### config.mk
export PLATFORM = asap7
export DESIGN_NAME = instr_fetch
export DESIGN_NICKNAME = d
export VERILOG_FILES = /design/src/rtl/instr_fetch.sv
export SDC_FILE = /design/constraint.sdc
export NUM_CORES = 1
export LEC_CHECK = 0
export BUFFER_PORTS_ARGS = -buffer_cell BUFx4_ASAP7_75t_R
export CORE_MARGIN = 2
export CORE_UTILIZATION = 51
export CORNER = TC
export CTS_CLUSTER_SIZE = 24
export DETAILED_ROUTE_END_ITERATION = 8
export HOLD_SLACK_MARGIN = 5.0
export PLACE_DENSITY = 0.78
export SYNTH_ARGS = -nofsm -noshare
export SYNTH_HDL_FRONTEND = slang
export SYNTH_SLANG_ARGS = --single-unit
### constraint.sdc
# times in ps, capacitances in fF
create_clock -name clk -period 300 [get_ports clk]
set_clock_uncertainty 5 [all_clocks]
set_input_delay 0 -clock clk [delete_from_list [all_inputs] [get_ports clk]]
set_output_delay 0 -clock clk [all_outputs]
set_load 2 [all_outputs]
### src/rtl/instr_fetch.sv
`default_nettype none
// ============================================================================
//  Module      : instr_fetch
//  Description : Fetch stage of the multi-cycle core. Owns the PC, issues one
//                instruction-memory request at a time, captures the returned
//                word into an instruction register and holds it for decode
//                until it is accepted. Applies branch/jump redirects, drops
//                the response of a request made stale by a redirect, and
//                raises a sticky error on a memory timeout or on a misaligned
//                redirect target.
//  Revision    : 1.0 - initial release
// ----------------------------------------------------------------------------
//  Ports
//    clk               in   1   clock, rising edge
//    rst               in   1   synchronous reset, active low (0 = reset)
//    imem_req_o        out  1   one-cycle request strobe to instruction memory
//    imem_addr_o       out  32  request address, valid while imem_req_o = 1
//    imem_rdata_i      in   32  returned instruction word
//    imem_valid_i      in   1   imem_rdata_i valid this cycle
//    instr_out_o       out  32  instruction register, feeds decode
//    pc_out_o          out  32  PC of instr_out_o
//    instr_valid_o     out  1   instr_out_o holds a fetched, unconsumed word
//    decode_ready_i    in   1   decode accepts instr_out_o this cycle
//    redirect_i        in   1   branch taken / jump: load redirect_target_i
//    redirect_target_i in   32  new PC
//    fetch_err_o       out  1   sticky error: timeout or misaligned redirect
// ============================================================================
module instr_fetch #(
    parameter logic [31:0] RESET_PC = 32'h0000_0000,
    parameter int unsigned MAX_WAIT = 15
) (
    input  logic        clk,
    input  logic        rst,
    output logic        imem_req_o,
    output logic [31:0] imem_addr_o,
    input  logic [31:0] imem_rdata_i,
    input  logic        imem_valid_i,
    output logic [31:0] instr_out_o,
    output logic [31:0] pc_out_o,
    output logic        instr_valid_o,
    input  logic        decode_ready_i,
    input  logic        redirect_i,
    input  logic [31:0] redirect_target_i,
    output logic        fetch_err_o
);

    localparam logic [31:0] C_NOP      = 32'h0000_0013;
    localparam logic [7:0]  C_MAX_WAIT = 8'(MAX_WAIT);

    typedef enum logic [2:0] {
        S_REQ   = 3'd0,
        S_WAIT  = 3'd1,
        S_HOLD  = 3'd2,
        S_DRAIN = 3'd3,
        S_ERR   = 3'd4
    } state_e;

    state_e      state_q,     state_d;
    logic [31:0] pc_q,        pc_d;
    logic [31:0] addr_q,      addr_d;
    logic        req_q,       req_d;
    logic [31:0] instr_q,     instr_d;
    logic        ivalid_q,    ivalid_d;
    logic        err_q,       err_d;
    logic [7:0]  wait_cnt_q,  wait_cnt_d;

    logic        w_redir_ok;
    logic        w_redir_bad;
    logic [7:0]  w_wait_inc;
    logic        w_timeout;
    logic [31:0] w_pc_plus4;

    // A redirect is only legal to a word-aligned target; anything else is a
    // fatal fetch error and leaves the PC where it was.
    assign w_redir_ok  = redirect_i && (redirect_target_i[1:0] == 2'b00);
    assign w_redir_bad = redirect_i && (redirect_target_i[1:0] != 2'b00);
    assign w_wait_inc  = wait_cnt_q + 8'd1;
    assign w_timeout   = (w_wait_inc == C_MAX_WAIT);
    assign w_pc_plus4  = pc_q + 32'd4;

    // ------------------------------------------------------------------------
    // Next-state and output logic. Every output is a register, so a request
    // is launched by computing req_d/addr_d on the transition into S_REQ;
    // the strobe is then high for the whole S_REQ cycle.
    // ------------------------------------------------------------------------
    always_comb begin
        state_d    = state_q;
        pc_d       = pc_q;
        addr_d     = addr_q;
        req_d      = 1'b0;
        instr_d    = instr_q;
        ivalid_d   = ivalid_q;
        err_d      = err_q;
        wait_cnt_d = wait_cnt_q;

        case (state_q)
            S_REQ: begin
                if (w_redir_bad) begin
                    state_d  = S_ERR;
                    err_d    = 1'b1;
                    ivalid_d = 1'b0;
                end else if (w_redir_ok) begin
                    // Reissue at the new target; a response to a request
                    // strobed this cycle lands while still in S_REQ and is
                    // ignored there.
                    pc_d     = redirect_target_i;
                    addr_d   = redirect_target_i;
                    req_d    = 1'b1;
                    ivalid_d = 1'b0;
                end else if (req_q) begin
                    state_d    = S_WAIT;
                    wait_cnt_d = 8'd0;
                end else begin
                    // First cycle after reset: the strobe is still low, so
                    // launch the request from here.
                    req_d  = 1'b1;
                    addr_d = pc_q;
                end
            end

            S_WAIT: begin
                if (w_redir_bad) begin
                    state_d  = S_ERR;
                    err_d    = 1'b1;
                    ivalid_d = 1'b0;
                end else if (w_redir_ok) begin
                    pc_d     = redirect_target_i;
                    ivalid_d = 1'b0;
                    if (imem_valid_i) begin
                        // The outstanding response arrives together with the
                        // redirect: nothing is left to drain, drop the word
                        // and fetch the target straight away.
                        state_d = S_REQ;
                        addr_d  = redirect_target_i;
                        req_d   = 1'b1;
                    end else begin
                        state_d    = S_DRAIN;
                        wait_cnt_d = 8'd0;
                    end
                end else if (imem_valid_i) begin
                    state_d  = S_HOLD;
                    instr_d  = imem_rdata_i;
                    ivalid_d = 1'b1;
                end else begin
                    wait_cnt_d = w_wait_inc;
                    if (w_timeout) begin
                        state_d = S_ERR;
                        err_d   = 1'b1;
                    end
                end
            end

            S_HOLD: begin
                if (w_redir_bad) begin
                    state_d  = S_ERR;
                    err_d    = 1'b1;
                    ivalid_d = 1'b0;
                end else if (w_redir_ok) begin
                    // Redirect wins over a simultaneous decode_ready: the
                    // sequential pc+4 is not taken.
                    state_d  = S_REQ;
                    pc_d     = redirect_target_i;
                    addr_d   = redirect_target_i;
                    req_d    = 1'b1;
                    ivalid_d = 1'b0;
                end else if (decode_ready_i) begin
                    state_d  = S_REQ;
                    pc_d     = w_pc_plus4;
                    addr_d   = w_pc_plus4;
                    req_d    = 1'b1;
                    ivalid_d = 1'b0;
                end
            end

            S_DRAIN: begin
                // Swallow the response of the request made stale by the
                // redirect, then fetch from the already-updated PC.
                if (imem_valid_i) begin
                    state_d = S_REQ;
                    addr_d  = pc_q;
                    req_d   = 1'b1;
                end else begin
                    wait_cnt_d = w_wait_inc;
                    if (w_timeout) begin
                        state_d = S_ERR;
                        err_d   = 1'b1;
                    end
                end
            end

            S_ERR: begin
                ivalid_d = 1'b0;
                err_d    = 1'b1;
            end

            default: begin
                state_d  = S_ERR;
                ivalid_d = 1'b0;
                err_d    = 1'b1;
            end
        endcase
    end

    // ------------------------------------------------------------------------
    // State and output registers
    // ------------------------------------------------------------------------
    always_ff @(posedge clk) begin
        if (!rst) begin
            state_q    <= S_REQ;
            pc_q       <= RESET_PC;
            addr_q     <= RESET_PC;
            req_q      <= 1'b0;
            instr_q    <= C_NOP;
            ivalid_q   <= 1'b0;
            err_q      <= 1'b0;
            wait_cnt_q <= 8'd0;
        end else begin
            state_q    <= state_d;
            pc_q       <= pc_d;
            addr_q     <= addr_d;
            req_q      <= req_d;
            instr_q    <= instr_d;
            ivalid_q   <= ivalid_d;
            err_q      <= err_d;
            wait_cnt_q <= wait_cnt_d;
        end
    end

    assign imem_req_o    = req_q;
    assign imem_addr_o   = addr_q;
    assign instr_out_o   = instr_q;
    assign pc_out_o      = pc_q;
    assign instr_valid_o = ivalid_q;
    assign fetch_err_o   = err_q;

endmodule
`default_nettype wire

==> results of run 1 <==
## state kept, by name, indices dropped and copies added (netlist names)
name	count
instr_out_o	32
fetch_err_o	1
wait_cnt_q	8
state_q	3
pc_out_o	32
imem_addr_o	32
instr_valid_o	1
imem_req_o	1
## worst min-delay path by stage
stage	startpoint	to	slack [ps]
6_report	redirect_target_i[29]	imem_addr_o[29]$_SDFFE_PN0P_	8
5_1_grt	imem_rdata_i[8]	instr_out_o[8]$_SDFFE_PN0P_	6
2_1_floorplan	imem_rdata_i[10]	instr_out_o[10]$_SDFFE_PN0P_	14
3_5_place_dp	imem_valid_i	wait_cnt_q[0]$_SDFFE_PN0P_	37
3_3_place_gp	imem_valid_i	wait_cnt_q[0]$_SDFFE_PN0P_	37
4_1_cts	redirect_target_i[26]	imem_addr_o[26]$_SDFFE_PN0P_	5
## report_power, final
part | switching (mW) | leakage (nW) | internal (mW)
combinational | 0.246 | 137 | 0.294
sequential | 0.0192 | 24.4 | 0.488
clock | 0.167 | 2.57 | 0.103
## tightest hold or removal path, delay by kind of cell
kind | cells | cell delay, ps
buf+inv | 3 | 60
compound gates | 2 | 42
## cells by family (layout without fill, tap and decap cells)
family                    count (synthesis)  in the layout  share of synthesized area
AOI/OAI and AO/OA                       345            345                      0.346
and+or+nand+nor                         285            285                      0.236
buffers and inverters                   196            571                      0.102
DFF                                     110            110                      0.290
xor gates and xnor gates                 18             18                     0.0262
## synthesized netlist by cell type, types with 14 or more instances
master	instances
AND2x2	49
AND3x1	47
AND4x1	14
AO21x1	133
AO221x1	23
AO222x2	17
AO32x1	16
BUFx2	80
DFFHQNx1	110
INVx1	110
NAND2x1	61
OA211x2	58
OA21x2	57
OAI21x1	22
OR2x2	23
OR3x1	43
OR4x1	24
XNOR2x2	14
## timing repair
item                                    CTS  global route
endpoints found under the hold margin    83             5
gates cloned                              0             3
pin swaps                                39            30
resized for setup                         8            15
setup buffers                            12             5
hold buffers                            162             5
endpoints found under the setup margin   39            61
## layer usage
metal / GRT usage / up-vias / wire [µm]
M1: - / 4152 / -
M7: 0 / - / 0
M5: 0.0286 / 0 / 147
M2: 0.252 / 5807 / 1130
M6: 0 / 0 / 0
M4: 0.0353 / 159 / 506
M3: 0.249 / 1052 / 1780
## through the flow
stage               hold slack [ps]  utilization  instance area (µm²)  power [mW]
global route                   6.11        0.722                  151        1.35
detailed placement             36.7        0.639                  134        1.01
floorplan                      14.4            -                  111       0.856
CTS                            5.03        0.714                  149        1.30
finish                         7.62        0.722                  151        1.32
global placement               36.8        0.639                  134        1.01
## cell type report
| type | instances | area [µm²] | share of cell area |
|---|---|---|---|
| repair buffers | 445 | 40.9 | 0.271 |
| multi-input cells | 648 | 68.0 | 0.449 |
| well taps | 106 | 3.09 | 0.0204 |
| flip-flops and latches | 110 | 32.1 | 0.212 |
| clock buffers | 11 | 1.43 | 0.00945 |
| clock inverters | 5 | 0.933 | 0.00617 |
| inverters | 110 | 4.83 | 0.0319 |
==> out/metrics.csv, run 1 <==
metric,value,unit
worstMarginPinSlew,108,ps
setup_viol,42,
post_drt_via_cell_ratio,7.78,
peakVddDrop,3.36,mV
coreArea,209,µm²
worst_path_largest_cell_delay,60,ps
synth-seq-cells,110,
final_cell_mix,"177 x BUFx4, 168 x BUFx2, 133 x AO21x1",
crit_arrival,377,ps
final_layout_size_suffix_gt1_frac,0.529,
async_flop_share,0,
slew_headroom,0.661,
rsz0062_at_grt,true,
grt_use_total,0.117,
fmax,3.08,GHz
n_antenna_cell,0,
die-width,18.7,µm
hold_viol,0,
crit_type,reg2reg,
hp-class,in2reg,
grt-ovfl-total,0,
place_congestion,0.582,
placedCellCount,1232,
power.density,8710,nW/µm²
cp_num_cells,8,
failed_checks,negative setup slack,
worstReg2RegStart,pc_out_o[11]$_SDFFE_PN0P_,
rows,53,
areaGrowthSynthToFinish,36.6,%
cts_tree,built,
ioPinCount,168,
critPathMaxFanout,3,
p_leak,164,nW
layout.cells.non_filler,1435,
initial_utilization,0.529,
period_needed,324,ps
finalCritPeriodShare,1.08,
avgSynthCellArea,0.116,µm²
r2r_cells,8,
drtIter0Drc,349,
setup_slack,-24.4,ps
whs_path_depth,5,
start_kind,flop,
status,"complete, but fails checks",
antenna_left,0,
port_buffers,167,
critPathCapture,pc_out_o[15]$_SDFFE_PN0P_,
vias,11200,
critical-path-top-delay-family,simple AND/OR/NAND/NOR gates,
end_kind,flop,
clk_pin_slew,37,ps
worstSetupStartpoint,pc_out_o[11]$_SDFFE_PN0P_,
clk_latency,72,ps
final_common_cell,BUFx4,
routed_wl,3560,µm
crit_buf_inv,2,
die_h,18.7,µm
clockBufferDepth,2,
cts.sinks,110,
drc,0,
cp.required,353,ps
rr_endpoint,pc_out_o[15]$_SDFFE_PN0P_,
cts_root_buffer,BUFx4,
max_cap_violations,0,
cpMostUsedCell,BUFx3,
place_ws,-30.6,ps
yosysWarnings,1,
grt_pass1_wl,5280,µm
fillers,1028,
synth_top_area_share,0.290,
postSynthCellCount,954,
synthFlopType,DFFHQNx1,
fin_nets,1393,
ys_seq_area_frac,0.290,
reg2reg_slack,-24,ps
report.final.slew_viol_count,0,
netlist_area,111,µm²
dieArea,351,µm²
synth_area_leader_cell,DFFHQNx1,
synth_nets,1023,
grt_max_degree,38,
dp.final_hpwl,2350,µm
synth_area_leaders,"DFFHQNx1 29%, AO21x1 11%, OA211x2 6.1%",
path_cells,OR5x1 > BUFx3 > OR4x1 > BUFx3 > XNOR2x2 > AO21x1 > OA211x2 > OA21x2,
cts_htree_levels,3,
setup_tns,-484,ps
wl_per_cell,2.48,µm
cts_buffers,9,
slowest_stage,DFFHQNx1,
grt_pass1_vias,9976,
yosysUniqueCellTypes,35,
first_pass_iters,5,
No activity file was read; power rests on OpenSTA's default activity.
==> run 2: changes to the inputs <==
Settings changed: SETUP_SLACK_MARGIN from default to 30.0.
==> run 2 against run 1 <==
  * Routed wire length up 17%
  * Sequential power hardly changed
  * Final area increased by 8.4%
  * Largest cell class unchanged
  * First-iteration DRC count is 13% higher
  * Register-to-register slack got worse by 4 ps
  * Combinational power increased by 16%
  * Final cell count grew 5.2%
  * Utilization increased by 6.1 points
  * Via count increased by 8.7%
  * Critical path depth stayed put
  * Worst setup slack worse by 4.0 ps
  * The flow still finishes with violations (negative setup slack)
==> out/metrics.csv, run 2 (synthesized netlist as in run 1, its figures left out) <==
metric,value,unit
final_cell_mix,"177 x BUFx4, 176 x BUFx2, 132 x AO21x1",
power.density,8460,nW/µm²
finalCritPeriodShare,1.09,
final_layout_size_suffix_gt1_frac,0.583,
cts_tree,built,
ioPinCount,168,
dieArea,351,µm²
wl_per_cell,2.77,µm
place_congestion,0.595,
peakVddDrop,3.47,mV
vias,12100,
cp.required,367,ps
hp-class,in2reg,
setup_viol,57,
port_buffers,167,
die_h,18.7,µm
slew_headroom,0.554,
period_needed,328,ps
switching_share,0.345,
reg2reg_slack,-28,ps
crit_type,reg2reg,
cts_root_buffer,BUFx4,
p_sw,0.478,mW
power_frac_comb,0.450,
die-width,18.7,µm
cts_htree_levels,3,
grt_max_degree,62,
m3_wirelength,2050,µm
worstMarginPinSlew,143,ps
start_kind,flop,
crit_arrival,396,ps
post_drt_via_cell_ratio,8.04,
clockBufferDepth,2,
drc,0,
rr_endpoint,pc_out_o[20]$_SDFFE_PN0P_,
wl_m4,642,µm
wl_m2,1200,µm
critPathMaxFanout,5,
fillers,890,
min_to,pc_out_o[29]$_SDFFE_PN0P_,
dp.final_hpwl,2370,µm
p_int,0.909,mW
p_leak,190,nW
fin_nets,1468,
routed_wl,4180,µm
initial_utilization,0.529,
max_cap_violations,0,
antenna_left,0,
final_common_cell,BUFx4,
failed_checks,negative setup slack,
report.final.slew_viol_count,0,
hp-start,redirect_target_i[29],
grt_pass1_vias,10900,
drtIter0Drc,396,
whs,6.03,ps
end_kind,flop,
grt_pass1_wl,5970,µm
grt-ovfl-total,0,
worstReg2RegStart,pc_out_o[2]$_SDFFE_PN0P_,
seq_power_share,0.366,
cts.sinks,110,
setup_slack,-28.4,ps
coreArea,209,µm²
n_antenna_cell,0,
status,"complete, but fails checks",
clk_latency,73,ps
p_clk_frac,0.183,
whs_path_depth,5,
multi_input_area,70.7,µm²
hold_viol,0,
design_area,164,µm²
cts_buffers,9,
fmax,3.05,GHz
first_pass_iters,4,
rows,53,
seq_area,32.1,µm²
areaGrowthSynthToFinish,48.1,%
rsz0062_at_grt,true,
dpl_cell_area,135,µm²
r2r_cells,8,
grt_use_total,0.134,
clk_pin_slew,37,ps
==> run 2: changes by cell type in the layout (fill, tap and decap cells not counted), sizes merged <==
| cell | change |
|---|---|
| BUF | +74 |
| INV | +1 |
==> run 2: power groups by stage <==
stage                     logic [mW]  registers [mW]  clock network (mW)
after floorplan                0.338           0.527                   0
after global placement         0.487           0.525                   0
after detailed placement       0.489           0.526                   0
after CTS                      0.589           0.506               0.249
after global routing           0.641           0.510               0.263
final                          0.624           0.508               0.255
==> run 2: final cells by class <==
cell class                      count  share of cell area
Sequential cell                   110               0.196
Multi-Input combinational cell    648               0.431
Clock buffer                       10             0.00605
Inverter                          110              0.0297
Clock inverter                      6             0.00693
Tap cell                          106              0.0188
Timing Repair Buffer              520               0.312
==> run 2: repair_timing <==
item | CTS | global route
endpoints found under the hold margin | 86 | 7
hold buffers | 168 | 7
setup buffers | 42 | 20
setup endpoints to repair | 100 | 110
cloned | 15 | 1
pin swaps | 65 | 73
gates resized for setup | 114 | 31
==> run 2: metal layers <==
| layer | global-route usage | vias to the layer above | share of wire |
|---|---|---|---|
| M7 | 0.00196 | - | 0.0024 |
| M6 | 0.000351 | 4 | 0 |
| M5 | 0.0581 | 4 | 0.066 |
| M4 | 0.0368 | 251 | 0.15 |
| M3 | 0.279 | 1358 | 0.49 |
| M2 | 0.274 | 6221 | 0.29 |
| M1 | - | 4301 | - |
==> run 2: critical path, stage by stage, from the launching register on <==
cell,delay [ps]
DFFHQNx1,63
OR5x1,56
BUFx3,28
BUFx6f,20
NOR3x2,15
AND4x2,46
XNOR2x2,39
OA211x2,32
OA21x2,24
==> run 2: how the worst max path moves through the flow <==
stage / start / endpoint / slack [ps] / depth (start not counted)
6_report: pc_out_o[2]$_SDFFE_PN0P_ / pc_out_o[20]$_SDFFE_PN0P_ / -28 / 8
5_1_grt: pc_out_o[2]$_SDFFE_PN0P_ / pc_out_o[20]$_SDFFE_PN0P_ / -33 / 8
4_1_cts: pc_out_o[11]$_SDFFE_PN0P_ / imem_addr_o[31]$_SDFFE_PN0P_ / -20 / 7
3_5_place_dp: pc_out_o[15]$_SDFFE_PN0P_ / imem_addr_o[30]$_SDFFE_PN0P_ / -23 / 7
3_3_place_gp: pc_out_o[15]$_SDFFE_PN0P_ / imem_addr_o[30]$_SDFFE_PN0P_ / -20 / 7
2_1_floorplan: pc_out_o[4]$_SDFFE_PN0P_ / pc_out_o[14]$_SDFFE_PN0P_ / -34 / 7
==> run 2: metrics by stage <==
| stage | setup TNS, ps | power, mW | setup WS (ps) | util | std cells |
|---|---|---|---|---|---|
| floorplan | -280 | 0.865 | -34.3 | - | 954 |
| global route | -1046 | 1.41 | -33.3 | 0.783 | 1510 |
| global placement | -387 | 1.01 | -20.5 | 0.644 | 1241 |
| finish | -736 | 1.39 | -28.4 | 0.783 | 1510 |
| CTS | -473 | 1.34 | -20.2 | 0.763 | 1482 |
| detailed placement | -476 | 1.01 | -23.5 | 0.644 | 1241 |
==> run 3: changes to the inputs <==
Settings changed: CELL_PAD_IN_SITES_DETAIL_PLACEMENT from default to 0, CELL_PAD_IN_SITES_GLOBAL_PLACEMENT from default to 1, CORE_UTILIZATION 51 to 39, PLACE_DENSITY 0.78 to default, PLACE_DENSITY_LB_ADDON from default to 0.1, TNS_END_PERCENT from default to 1.
==> run 3 against run 2 <==
  * The flow still finishes with violations (negative setup slack)
  * First-iteration DRC count shrank 39%
  * Critical path depth shrank 1
  * Routed wire length shrank 14%
  * Global-route usage shrank 3.7 points
  * Worst setup slack gained 4.8 ps
  * Combinational power shrank 11%
  * Critical path type unchanged
  * Highest routed layer is now M5
==> out/metrics.csv, run 3 (synthesized netlist as in run 1, its figures left out) <==
metric,value,unit
power.density,8610,nW/µm²
cp.required,366,ps
failed_checks,negative setup slack,
multi_input_area,69.2,µm²
grt_use_total,0.0972,
final_common_cell,BUFx2,
peakVddDrop,3.14,mV
p_clk_frac,0.209,
power,1.34,mW
drtIter0Drc,243,
clk_latency,75,ps
cts_buffers,9,
seq_power_share,0.378,
report.final.slew_viol_count,0,
grt_pass1_vias,9982,
cts_htree_levels,3,
worstMarginPinSlew,139,ps
cts_tree,built,
status,"complete, but fails checks",
slew_headroom,0.566,
clockBufferDepth,2,
end_kind,flop,
finalCritPeriodShare,1.08,
cts_root_buffer,BUFx4,
crit_arrival,389,ps
areaGrowthSynthToFinish,41.1,%
seq_area,32.1,µm²
first_pass_iters,4,
power_frac_comb,0.414,
switching_share,0.341,
critPathMaxFanout,8,
rows,61,
setup_slack,-23.6,ps
p_sw,0.459,mW
rsz0062_at_grt,true,
hp-class,in2reg,
die_h,20.8,µm
ioPinCount,168,
die-width,20.8,µm
fillers,1535,
drc,0,
whs,7.95,ps
grt-ovfl-total,0,
place_congestion,0.589,
start_kind,flop,
vias,11000,
fin_nets,1436,
antenna_left,0,
hold_viol,0,
clk_pin_slew,38,ps
period_needed,324,ps
wl_per_cell,2.42,µm
fmax,3.09,GHz
initial_utilization,0.400,
coreArea,277,µm²
grt_max_degree,62,
n_antenna_cell,0,
crit_type,reg2reg,
max_cap_violations,0,
routed_wl,3610,µm
port_buffers,167,
dp.final_hpwl,2530,µm
grt_pass1_wl,5410,µm
setup_viol,50,
cts.sinks,110,
final_cell_mix,"204 x BUFx2, 176 x BUFx4, 132 x AO21x1",
p_leak,168,nW
dieArea,435,µm²
p_int,0.885,mW
final_layout_size_suffix_gt1_frac,0.563,
post_drt_via_cell_ratio,7.38,
[run 3: changes by cell type in the layout (fill, tap and decap cells not counted), moves of 4 or more]
cell,change
BUFx2,+28
BUFx6f,-46
NAND2x2,-6
AND2x2,+5
NAND2x1,+6
AND2x4,-5
BUFx12f,-10
BUFx3,-4
[run 3: repair_timing]
item,4_1_cts,5_1_grt
resized for setup,7,43
hold endpoints to repair,88,3
setup endpoints to repair,107,108
pin swaps,38,72
gates cloned,0,0
hold buffers,202,2
setup buffers,6,2
[run 3: layout make-up]
class | instances | area share
clock buffers | 10 | 0.00718
repair buffers | 488 | 0.280
multi-input cells | 648 | 0.443
inverters | 110 | 0.0311
well taps | 122 | 0.0228
flip-flops and latches | 110 | 0.205
clock inverters | 6 | 0.0108
[run 3: path summary, 6_finish.rpt]
kind / startpoint / to / slack [ps] / cells past startpoint
max: pc_out_o[12]$_SDFFE_PN0P_ / imem_addr_o[18]$_SDFFE_PN0P_ / -24 / 7
min: redirect_target_i[19] / imem_addr_o[19]$_SDFFE_PN0P_ / 8 / 6
max reg2reg: pc_out_o[12]$_SDFFE_PN0P_ / imem_addr_o[18]$_SDFFE_PN0P_ / -24 / 7
min reg2reg: wait_cnt_q[3]$_SDFFE_PN0P_ / wait_cnt_q[3]$_SDFFE_PN0P_ / 49 / 1
[run 3: metal layers]
layer | wire [µm] | global-route usage | vias to the layer above
M5 | 157 | 0.0261 | 0
M4 | 298 | 0.0244 | 139
M3 | 1760 | 0.200 | 645
M6 | 0 | 0 | 0
M1 | - | - | 4240
M7 | 0 | 0 | -
M2 | 1400 | 0.221 | 6002
[run 3: through the flow]
step                utilization  instances  setup TNS (ps)  instance area, µm²  setup slack (ps)
finish                    0.565       1494            -453                 156             -23.6
global route              0.565       1494            -848                 156             -26.8
CTS                       0.556       1490            -474                 154             -20.0
detailed placement        0.490       1266           -1011                 135             -38.3
global placement          0.490       1266            -970                 135             -36.2
floorplan                     -        954            -874                 111             -34.6
[run 3: power by group through the flow]
stage	clock [mW]	sequential (mW)	combinational, mW
after floorplan	0	0.527	0.328
after global placement	0	0.527	0.500
final	0.281	0.508	0.556
after global routing	0.295	0.510	0.581
after detailed placement	0	0.527	0.499
after CTS	0.283	0.506	0.549
[run 3: critical path: stages, from the launching register on]
cell,delay (ps)
DFFHQNx1,65
OR5x1,55
OR3x2,51
BUFx3,28
AND4x1,17
OR4x1,37
OR3x1,28
OA211x2,35
